[src/rtl/data_mem_arbiter_if.sv]
// rtl/data_mem_arbiter_if.sv - two-requester memory port bundle for data_mem_arbiter
interface data_mem_arbiter_if #(
    parameter int DATA_W = 16,
    parameter int ADDR_W = 4
);
    logic              req0;
    logic              req1;
    logic              we0;
    logic              we1;
    logic [ADDR_W-1:0] addr0;
    logic [ADDR_W-1:0] addr1;
    logic [DATA_W-1:0] wdata0;
    logic [DATA_W-1:0] wdata1;
    logic              gnt0;
    logic              gnt1;
    logic              ack0;
    logic              ack1;
    logic [DATA_W-1:0] rdata0;
    logic [DATA_W-1:0] rdata1;
    logic              busy;

    modport master (
        output req0, req1, we0, we1, addr0, addr1, wdata0, wdata1,
        input  gnt0, gnt1, ack0, ack1, rdata0, rdata1, busy
    );

    modport slave (
        input  req0, req1, we0, we1, addr0, addr1, wdata0, wdata1,
        output gnt0, gnt1, ack0, ack1, rdata0, rdata1, busy
    );
endinterface

[src/rtl/data_mem_arbiter.sv]
// rtl/data_mem_arbiter.sv - round-robin arbiter for two requesters sharing one word memory
module data_mem_arbiter #(
    parameter int DATA_W = 16,
    parameter int ADDR_W = 4
) (
    input  logic                clk,
    input  logic                sys_rst,
    data_mem_arbiter_if.slave   bus
);
    localparam int DEPTH = 1 << ADDR_W;

    typedef enum logic [1:0] {
        IDLE   = 2'd0,
        ACCESS = 2'd1,
        RESP   = 2'd2
    } state_t;

    state_t            state;
    state_t            state_nxt;
    logic              win;
    logic              win_nxt;
    logic              last;
    logic              grant_en;
    logic              mem_we;
    logic              rd_en;
    logic              done;
    logic              lat_we;
    logic [ADDR_W-1:0] lat_addr;
    logic [DATA_W-1:0] lat_wdata;
    logic              gnt0_q;
    logic              gnt1_q;
    logic              ack0_q;
    logic              ack1_q;
    logic [DATA_W-1:0] rdata0_q;
    logic [DATA_W-1:0] rdata1_q;
    logic [DATA_W-1:0] mem [DEPTH];

    always_ff @(posedge clk or posedge sys_rst) begin
        if (sys_rst) begin
            state <= IDLE;
        end else begin
            state <= state_nxt;
        end
    end

    always_comb begin
        state_nxt = state;
        win_nxt   = win;
        grant_en  = 1'b0;
        mem_we    = 1'b0;
        rd_en     = 1'b0;
        done      = 1'b0;
        case (state)
            IDLE: begin
                if (bus.req0 || bus.req1) begin
                    state_nxt = ACCESS;
                    grant_en  = 1'b1;
                    // On contention the requester that was not served last wins
                    if (bus.req0 && bus.req1) begin
                        win_nxt = ~last;
                    end else begin
                        win_nxt = bus.req1;
                    end
                end
            end
            ACCESS: begin
                state_nxt = RESP;
                mem_we    = lat_we;
                rd_en     = ~lat_we;
            end
            RESP: begin
                state_nxt = IDLE;
                done      = 1'b1;
            end
            default: begin
                state_nxt = IDLE;
            end
        endcase
    end

    always_ff @(posedge clk or posedge sys_rst) begin
        if (sys_rst) begin
            win       <= 1'b0;
            last      <= 1'b1;
            lat_we    <= 1'b0;
            lat_addr  <= '0;
            lat_wdata <= '0;
            gnt0_q    <= 1'b0;
            gnt1_q    <= 1'b0;
            ack0_q    <= 1'b0;
            ack1_q    <= 1'b0;
            rdata0_q  <= '0;
            rdata1_q  <= '0;
        end else begin
            ack0_q <= (state == ACCESS) && !win;
            ack1_q <= (state == ACCESS) && win;
            if (grant_en) begin
                win       <= win_nxt;
                lat_we    <= win_nxt ? bus.we1    : bus.we0;
                lat_addr  <= win_nxt ? bus.addr1  : bus.addr0;
                lat_wdata <= win_nxt ? bus.wdata1 : bus.wdata0;
                gnt0_q    <= ~win_nxt;
                gnt1_q    <= win_nxt;
            end
            if (rd_en) begin
                if (win) begin
                    rdata1_q <= mem[lat_addr];
                end else begin
                    rdata0_q <= mem[lat_addr];
                end
            end
            if (done) begin
                gnt0_q <= 1'b0;
                gnt1_q <= 1'b0;
                last   <= win;
            end
        end
    end

    // Storage is deliberately outside the reset domain so contents survive reset
    always_ff @(posedge clk) begin
        if (mem_we) begin
            mem[lat_addr] <= lat_wdata;
        end
    end

    assign bus.gnt0   = gnt0_q;
    assign bus.gnt1   = gnt1_q;
    assign bus.ack0   = ack0_q;
    assign bus.ack1   = ack1_q;
    assign bus.rdata0 = rdata0_q;
    assign bus.rdata1 = rdata1_q;
    assign bus.busy   = (state != IDLE);
endmodule

[src/flat_wrapper.sv]
// flat-port wrapper written by rule: the top's interface ports become plain ports
module data_mem_arbiter_flat 
#(
    parameter int DATA_W = 16,
    parameter int ADDR_W = 4
)
  (clk, sys_rst, bus_req0, bus_req1, bus_we0, bus_we1, bus_addr0, bus_addr1, bus_wdata0, bus_wdata1, bus_gnt0, bus_gnt1, bus_ack0, bus_ack1, bus_rdata0, bus_rdata1, bus_busy);
  data_mem_arbiter_if #(.DATA_W(DATA_W), .ADDR_W(ADDR_W)) bus_i ();
  input  logic clk;
  input  logic sys_rst;
  input wire logic [$bits(bus_i.req0)-1:0] bus_req0;
  input wire logic [$bits(bus_i.req1)-1:0] bus_req1;
  input wire logic [$bits(bus_i.we0)-1:0] bus_we0;
  input wire logic [$bits(bus_i.we1)-1:0] bus_we1;
  input wire logic [$bits(bus_i.addr0)-1:0] bus_addr0;
  input wire logic [$bits(bus_i.addr1)-1:0] bus_addr1;
  input wire logic [$bits(bus_i.wdata0)-1:0] bus_wdata0;
  input wire logic [$bits(bus_i.wdata1)-1:0] bus_wdata1;
  output wire logic [$bits(bus_i.gnt0)-1:0] bus_gnt0;
  output wire logic [$bits(bus_i.gnt1)-1:0] bus_gnt1;
  output wire logic [$bits(bus_i.ack0)-1:0] bus_ack0;
  output wire logic [$bits(bus_i.ack1)-1:0] bus_ack1;
  output wire logic [$bits(bus_i.rdata0)-1:0] bus_rdata0;
  output wire logic [$bits(bus_i.rdata1)-1:0] bus_rdata1;
  output wire logic [$bits(bus_i.busy)-1:0] bus_busy;
  assign bus_i.req0 = bus_req0;
  assign bus_i.req1 = bus_req1;
  assign bus_i.we0 = bus_we0;
  assign bus_i.we1 = bus_we1;
  assign bus_i.addr0 = bus_addr0;
  assign bus_i.addr1 = bus_addr1;
  assign bus_i.wdata0 = bus_wdata0;
  assign bus_i.wdata1 = bus_wdata1;
  assign bus_gnt0 = bus_i.gnt0;
  assign bus_gnt1 = bus_i.gnt1;
  assign bus_ack0 = bus_i.ack0;
  assign bus_ack1 = bus_i.ack1;
  assign bus_rdata0 = bus_i.rdata0;
  assign bus_rdata1 = bus_i.rdata1;
  assign bus_busy = bus_i.busy;
  data_mem_arbiter #(.DATA_W(DATA_W), .ADDR_W(ADDR_W)) u_core (.clk(clk), .sys_rst(sys_rst), .bus(bus_i));
endmodule
[config.mk]
export PLATFORM = asap7
export DESIGN_NAME = data_mem_arbiter_flat
export DESIGN_NICKNAME = d
export VERILOG_FILES = /design/src/rtl/data_mem_arbiter_if.sv /design/src/rtl/data_mem_arbiter.sv /design/src/flat_wrapper.sv
export SDC_FILE = /design/constraint.sdc
export NUM_CORES = 1
export LEC_CHECK = 0
export BUFFER_PORTS_ARGS = -buffer_cell BUFx2_ASAP7_75t_R
export CAP_MARGIN = 25
export CORE_MARGIN = 1.5
export CORE_UTILIZATION = 60
export CORNER = BC
export CTS_CLUSTER_DIAMETER = 25
export DETAILED_ROUTE_END_ITERATION = 6
export PLACE_DENSITY_LB_ADDON = 0.3
export SETUP_SLACK_MARGIN = 30.0
export SYNTH_ARGS = -nofsm -noshare
export SYNTH_HDL_FRONTEND = slang
export SYNTH_SLANG_ARGS = --single-unit
[constraint.sdc]
# times in ps, capacitances in fF
create_clock -name clk -period 240 [get_ports clk]
set_input_delay 36 -clock clk [delete_from_list [all_inputs] [get_ports clk]]
set_output_delay 36 -clock clk [all_outputs]
set_load 5 [all_outputs]
==> results of run 1 <==
through the flow:
stage / power, mW / instance area, um^2
global placement: 8.29 / 229
global route: 10.7 / 257
floorplan: 7.73 / 223
finish: 10.5 / 257
CTS: 10.2 / 249
detailed placement: 8.34 / 229
placed cells by master (no fill, tap or decap), types with 10 or more instances in the layout:
master         n
DFFHQNx1     256
NOR2x1        26
BUFx3         70
BUFx6f        33
BUFx2        194
AND2x4        13
OR3x1         41
OA21x2       135
AOI21x1      121
AND3x1        32
NAND2x1      287
BUFx8         41
INVx1        175
AO21x1        34
BUFx12f       14
OA211x2      161
AO221x1       21
AND2x2        83
TIEHIx1       61
DFFASRHQNx1   61
BUFx4f        10
OR4x1         18
final cells by class:
type                    count  area, um^2
fillers                  1687         105
multi-input cells        1013         104
flip-flops and latches    317        97.8
repair buffers            315        30.7
clock buffers              64        9.72
inverters                 180        8.02
well taps                 140        4.08
tie cells                  61        2.67
clock inverters             2       0.146
tightest hold or removal path, stage by stage:
cell	delay, ps
BUFx2	10
BUFx2	12
BUFx2	12
AO221x1	16
Yosys cell counts, types with 34 or more instances:
cell,number
INVx1,176
NAND2x1,295
NOR2x1,35
AO21x1,34
AOI21x1,121
DFFHQNx1,256
OA211x2,161
OA21x2,135
OR3x1,41
DFFASRHQNx1,61
BUFx2,93
AND2x2,86
logic make-up (layout without fill, tap and decap cells):
logic type / count (synthesis) / count (layout)
buf+inv: 323 / 561
other cells: 1 / 61
compound gates: 475 / 475
flops: 317 / 317
simple gates: 537 / 538
registers in the layout, indices dropped and copies added (netlist names), 2 cells and up:
name / count
u_core.bus.rdata0: 16
u_core.bus.rdata1: 16
u_core.lat_addr: 4
u_core.lat_wdata: 16
u_core.mem: 256
u_core.state: 2
repair_timing:
| item | in CTS | in global routing |
|---|---|---|
| pin swaps | 6 | 15 |
| gates resized for setup | 33 | 57 |
| cloned | 2 | 13 |
| setup endpoints to repair | 242 | 186 |
| hold buffers | 99 | 1 |
| endpoints found under the hold margin | 50 | 1 |
| setup buffers | 7 | 28 |
per-layer routing:
metal  up-vias  part of all wire, %
M1        5950                    -
M2        8792                   35
M3        1334                   50
M4         120                   13
M5           0                  2.2
M6           0                    0
M7           -                    0
worst max path at each step:
stage	start	end	slack [ps]	depth (start not counted)
floorplan	u_core.lat_addr[0]$_DFFE_PP0P_	u_core.mem[6][10]$_DFFE_PP_	38	7
global placement	u_core.lat_addr[1]$_DFFE_PP0P_	u_core.mem[5][11]$_DFFE_PP_	7	5
detailed placement	u_core.lat_addr[1]$_DFFE_PP0P_	u_core.mem[5][11]$_DFFE_PP_	2	5
CTS	u_core.lat_addr[0]$_DFFE_PP0P_	u_core.mem[7][11]$_DFFE_PP_	23	6
global route	u_core.lat_addr[1]$_DFFE_PP0P_	u_core.bus.rdata1[7]$_DFFE_PP0P_	17	8
finish	u_core.lat_addr[1]$_DFFE_PP0P_	u_core.bus.rdata1[7]$_DFFE_PP0P_	16	7
power groups by stage:
stage                     clock network, mW  registers (mW)  logic (mW)
after floorplan                           0            3.99        3.74
after global placement                    0            4.34        3.95
after detailed placement                  0            4.35        3.99
after CTS                              1.73            4.27        4.21
after global routing                   1.80            4.32        4.59
final                                  1.74            4.28        4.44
==> impl_metrics.ini, run 1 <==
[run_status]
status = finished, final reports clean

[worst_setup_path]
critPathRequiredTime_ps = 305
rr_startpoint = u_core.lat_addr[1]$_DFFE_PP0P_
critPathMaxStageDelay_ps = 46
buffer_and_inverter_count_on_the_worst_path = 3
cp_top_family = compound AO/OA/AOI/OAI gates
criticalPathCategory = register to register
critPathLaunchType = register
cp_data_arrival_time_ps = 289
timing.critical_path.mode_cell = OA211x2
worstPathCellList = BUFx6f -> BUFx12f -> BUFx4 -> OA211x2 -> OR3x1 -> AO21x1 -> OA211x2
r2r-end = u_core.bus.rdata1[7]$_DFFE_PP0P_
worst-r2r-cell-count = 7
worst_path_max_delay_cell = DFFASRHQNx1
timing.critical_path.fanout_max = 13
setup.worst_path.end_class = register
ff2ff_setup_slack_ps = 16

[yosys]
gate_count_after_technology_mapping = 1653
yosys.area_share.xor_xnor_pct = 0
synth_fa_ha_area_share_pct = 0
syn-cell-area_um2 = 220
dominant_combinational_cell_family_by_area_after_synthesis = compound AO/OA/AOI/OAI gates
synth.yosys.warnings = 1
synth-seq-area-share_pct = 44.4
synth_top_area_share_pct = 33.9
count_of_different_cell_masters_after_synthesis = 32
synth_compound_area_share_pct = 24.1
synth_flop_cell = DFFHQNx1
synth.ff_latch_count = 317
async_set_or_reset_register_ratio_after_synthesis_pct = 19.2
avgSynthCellArea_um2 = 0.133
post_synth_and_or_nand_nor_area_fraction_pct = 22.1
synth.area.top_cells = DFFHQNx1 (34%), NAND2x1 (12%), DFFASRHQNx1 (11%), OA211x2 (8.5%), AOI21x1 (6.4%)
synthDominantAreaCellType = DFFHQNx1

[clocking]
root_buffer = BUFx4
cts-root-to-sink-buffers = 3
htree_levels = 2
tritoncts_clock_tree = built
cts.sinks = 317
clock_latency_ps = 72
cts-buffers-inserted = 37
clock_transition_at_the_register_clock_pins_on_the_worst_setup_and_hold_paths_after_cts_ps = 13

[power_and_ir_drop]
cellInternalPower_mw = 6.71
seqPwrFrac_pct = 40.9
leakagePower_nw = 174
combinational_power_share_pct = 42.5
power.density_cell_area_nw_per_um2 = 40800
peak_supply_drop_mv = 11.0
power.share.clock_pct = 16.6
power_switching_mw = 3.75
power_switching_share_pct = 35.8

[drt]
drt_iter0_markers = 290
wl_m3_um = 2600
wl_m2_um = 1830
routed-via-count = 16200
antenna_left = 0
drt_drc_violations_left = 0
viasPerCell = 7.74
detail_route.wl_per_cell_um = 2.51
detail_route.wirelength_um = 5250
m4WireLength_um = 705
drtPass1Iterations = 4

[sta]
timing.final.hold_violations = 0
slew_viol_final = 0
period_minus_slack_ps = 224
period_share_pct = 93.3
max_freq_ghz = 4.46
max_slew_headroom_pct = 51.4
setup_slack_ps = 16.0
clock-skew-final_ps = 4.85
max_slew.worst_pin.slew_ps = 156
hold_worst_slack_ps = 4.48
rsz0062_at_grt = true
totalNegativeSetupSlack_ps = 0
timing.final.setup_violations = 0

[floorplan]
die_area_um2 = 491
die_height_um = 22.2
placementRows = 70
fp.dieW_um = 22.2
ios = 83
floorplan.initialDensity_pct = 60.9
core_region_area_um2 = 361

[grt]
grt_use_m2_pct = 28.8
grt_remaining_overflow = 0
globalRoutem3Util_pct = 25.1
grt.busiest_layer = M2
use_m4_pct = 3.13
grt_first_pass_wirelength_um = 7630
grt_usage_pct = 12.1
grt_pass1_vias = 14300
pin_count_of_the_biggest_net_entering_global_routing = 35

[layout]
fin_util_pct = 71.0
layout.nets = 1971
diodes = 0
drive_above_1_share_pct = 41.8
areaGrowthSynthToFinish_pct = 16.6
final_cells = 2092

[placed_design]
place.gp.congestion = 0.584
dp.final_hpwl_um = 3340
worst_slack_after_detailed_placement_ps = 1.86
dpl.cell_count = 1876
buffer_ports.inserted = 82

[job]
cap_violations = 0

[min_path]
hold_end = u_core.lat_wdata[10]$_DFFE_PP0P_
hold_class = primary input to register
hold_start = bus_wdata0[10]
min_delay_path_depth = 4
Power figures use the tool's default switching activity.
==> run 2: changes to the inputs <==
- ABC_AREA: default -> 1
==> run 2 against run 1 <==
Largest cell class unchanged. Wire length rose by 1.3%. Cell area increased by 9.7%. Core utilization shrank 2.9 points. Largest power group unchanged. Sequential share of layout area fell by 3.4 points. Sequential power fell by 14%. Die area rose by 12%.
==> impl_metrics.ini, run 2 <==
[layout]
max_flop_register = u_core.mem
post-route-cell-area_um2 = 282
layout.nets = 2293
layout_common_cells = NAND2x1 (519), OAI21x1 (358), INVx1 (312)
largest_reg_flops = 256
drive_above_1_share_pct = 21.5
diodes = 0
mostFrequentLayoutCell = NAND2x1
areaGrowthSynthToFinish_pct = 12.2

[yosys]
synthDominantAreaCellType = DFFHQNx1
synth.area.top_cells = DFFHQNx1 (30%), NAND2x1 (18%), OAI21x1 (17%), DFFASRHQNx1 (9.2%), AOI21x1 (6.0%)
count_of_different_cell_masters_after_synthesis = 27
async_set_or_reset_register_ratio_after_synthesis_pct = 19.2
synth-seq-area-share_pct = 39.0
synth_flop_cell = DFFHQNx1
synth.yosys.warnings = 1
synth.ff_latch_count = 317
syn-cell-area_um2 = 251
avgSynthCellArea_um2 = 0.128
synth_top_area_share_pct = 29.8
synth_common_cells = NAND2x1 (528), OAI21x1 (358), INVx1 (311)
gate_count_after_technology_mapping = 1966
synth_most_common_cell = NAND2x1

[drt]
wl_m2_um = 1820
drt_drc_violations_left = 0
detail_route.wirelength_um = 5320
antenna_left = 0
routed-via-count = 17000
drtPass1Iterations = 4
m4WireLength_um = 566
wl_m3_um = 2820
viasPerCell = 7.00
drt_iter0_markers = 262
detail_route.wl_per_cell_um = 2.20

[grt]
pin_count_of_the_biggest_net_entering_global_routing = 35
grt_pass1_vias = 15700
grt_remaining_overflow = 0
grt_usage_pct = 11.4
grt_first_pass_wirelength_um = 8150

[power_and_ir_drop]
power.density_cell_area_nw_per_um2 = 38700
leakagePower_nw = 177
peak_supply_drop_mv = 12.7

[run_status]
status = finished, final reports clean

[worst_setup_path]
critPathRequiredTime_ps = 298
critPathMaxStageDelay_ps = 57
setup.worst_path.end_class = register
cp_data_arrival_time_ps = 274
ff2ff_setup_slack_ps = 24
buffer_and_inverter_count_on_the_worst_path = 3
critPathLaunchType = register
worstPathCellList = BUFx6f -> BUFx3 -> AND3x4 -> NAND2x2 -> BUFx10 -> NAND2x1 -> OAI21x1
cp_top_family = buffers and inverters
criticalPathCategory = register to register
timing.critical_path.fanout_max = 32
worst_path_max_delay_cell = DFFASRHQNx1

[clocking]
cts-root-to-sink-buffers = 3
root_buffer = BUFx4
cts-buffers-inserted = 38
clock_transition_at_the_register_clock_pins_on_the_worst_setup_and_hold_paths_after_cts_ps = 12
tritoncts_clock_tree = built
clock_latency_ps = 74
cts.sinks = 317
htree_levels = 2

[sta]
max_slew.worst_pin.slew_ps = 108
totalNegativeSetupSlack_ps = 0
rsz0062_at_grt = true
period_share_pct = 90.0
timing.final.setup_violations = 0
timing.final.hold_violations = 0
max_slew_headroom_pct = 66.3
max_freq_ghz = 4.63
period_minus_slack_ps = 216
clock-skew-final_ps = 4.72
slew_viol_final = 0

[floorplan]
floorplan.initialDensity_pct = 60.7
die_area_um2 = 550
core_region_area_um2 = 413
ios = 83
fp.dieW_um = 23.5
placementRows = 75
die_height_um = 23.5

[placed_design]
dp.final_hpwl_um = 3510
buffer_ports.inserted = 82
total_cell_area_at_the_placement_stage_um2 = 258
place.gp.congestion = 0.570

[min_path]
hold_class = primary input to asynchronous set/reset pin

[job]
cap_violations = 0
-- run 2: changes by cell type in the layout (fill, tap and decap cells not counted), sizes merged, moves of 41 or more --
cell / delta
OA211: -161
OR3: -41
OA21: -134
NAND2: +300
INV: +138
OAI21: +355
AND2: -93
-- run 2: layer usage --
metal / track usage [%] / part of all wire [%]
M2: 25.3 / 34
M3: 25.2 / 53
M4: 2.15 / 11
M5: 2.40 / 2.3
M6: 0 / 0
M7: 0 / 0
-- run 2: layout make-up --
class,count,area (um^2)
repair inverters,1,0.0875
repair buffers,328,29.8
multi-input cells,1183,124
clock inverters,2,0.0875
tie cells,61,2.67
well taps,150,4.37
inverters,317,14.0
fillers,1972,132
clock buffers,65,9.10
flip-flops and latches,317,97.8
-- run 2: cells by family after synthesis --
kind of cell,share of synthesized area [%]
compound gates,25.4
buf+inv,12.1
simple gates,23.6
other cells,0.0174
flops,39.0
-- run 2: worst reg2reg max path: cells and delay by family, from the launching register on --
| kind | cells | stage delay, ps |
|---|---|---|
| simple gates | 3 | 69 |
| compound gates | 1 | 8 |
| buf+inv | 3 | 67 |
| flops | 1 | 57 |
-- run 2: power by group --
group          leakage, nW  switching [mW]  internal [mW]
sequential            48.4           0.323           3.38
combinational          121            3.68           1.87
clock                 7.51           0.716          0.920
total                  177            4.72           6.17
-- run 2: what timing repair did --
action                                  CTS  global route
endpoints found under the hold margin    49             0
pin swaps                                 5            22
hold buffers                             98             0
endpoints found under the setup margin   80           126
gates resized for setup                  10            39
setup buffers                            13            36
gates cloned                              1             5
-- run 2: final timing paths --
kind	endpoint	cells past startpoint	from
min	u_core.lat_wdata[6]$_DFFE_PP0P_	4	sys_rst
max in group asynchronous	u_core.bus.rdata0[4]$_DFFE_PP0P_	5	sys_rst
max	u_core.mem[4][0]$_DFFE_PP_	7	u_core.lat_addr[0]$_DFFE_PP0P_
max reg2reg	u_core.mem[4][0]$_DFFE_PP_	7	u_core.lat_addr[0]$_DFFE_PP0P_
min reg2reg	u_core.mem[5][10]$_DFFE_PP_	3	u_core.mem[5][10]$_DFFE_PP_
min in group clk	u_core.lat_wdata[13]$_DFFE_PP0P_	6	bus_wdata0[13]
-- run 2: through the flow --
stage,total power [mW],util [%],setup slack [ps],hold WS [ps],instances
after floorplan,8.37,-,42.6,36.0,2026
after global placement,8.76,62.4,26.2,46.3,2204
after detailed placement,8.82,62.4,24.6,46.5,2204
after CTS,10.6,66.8,27.7,3.02,2383
after global routing,11.2,68.1,22.9,4.54,2424
final,10.9,68.1,23.9,6.58,2424
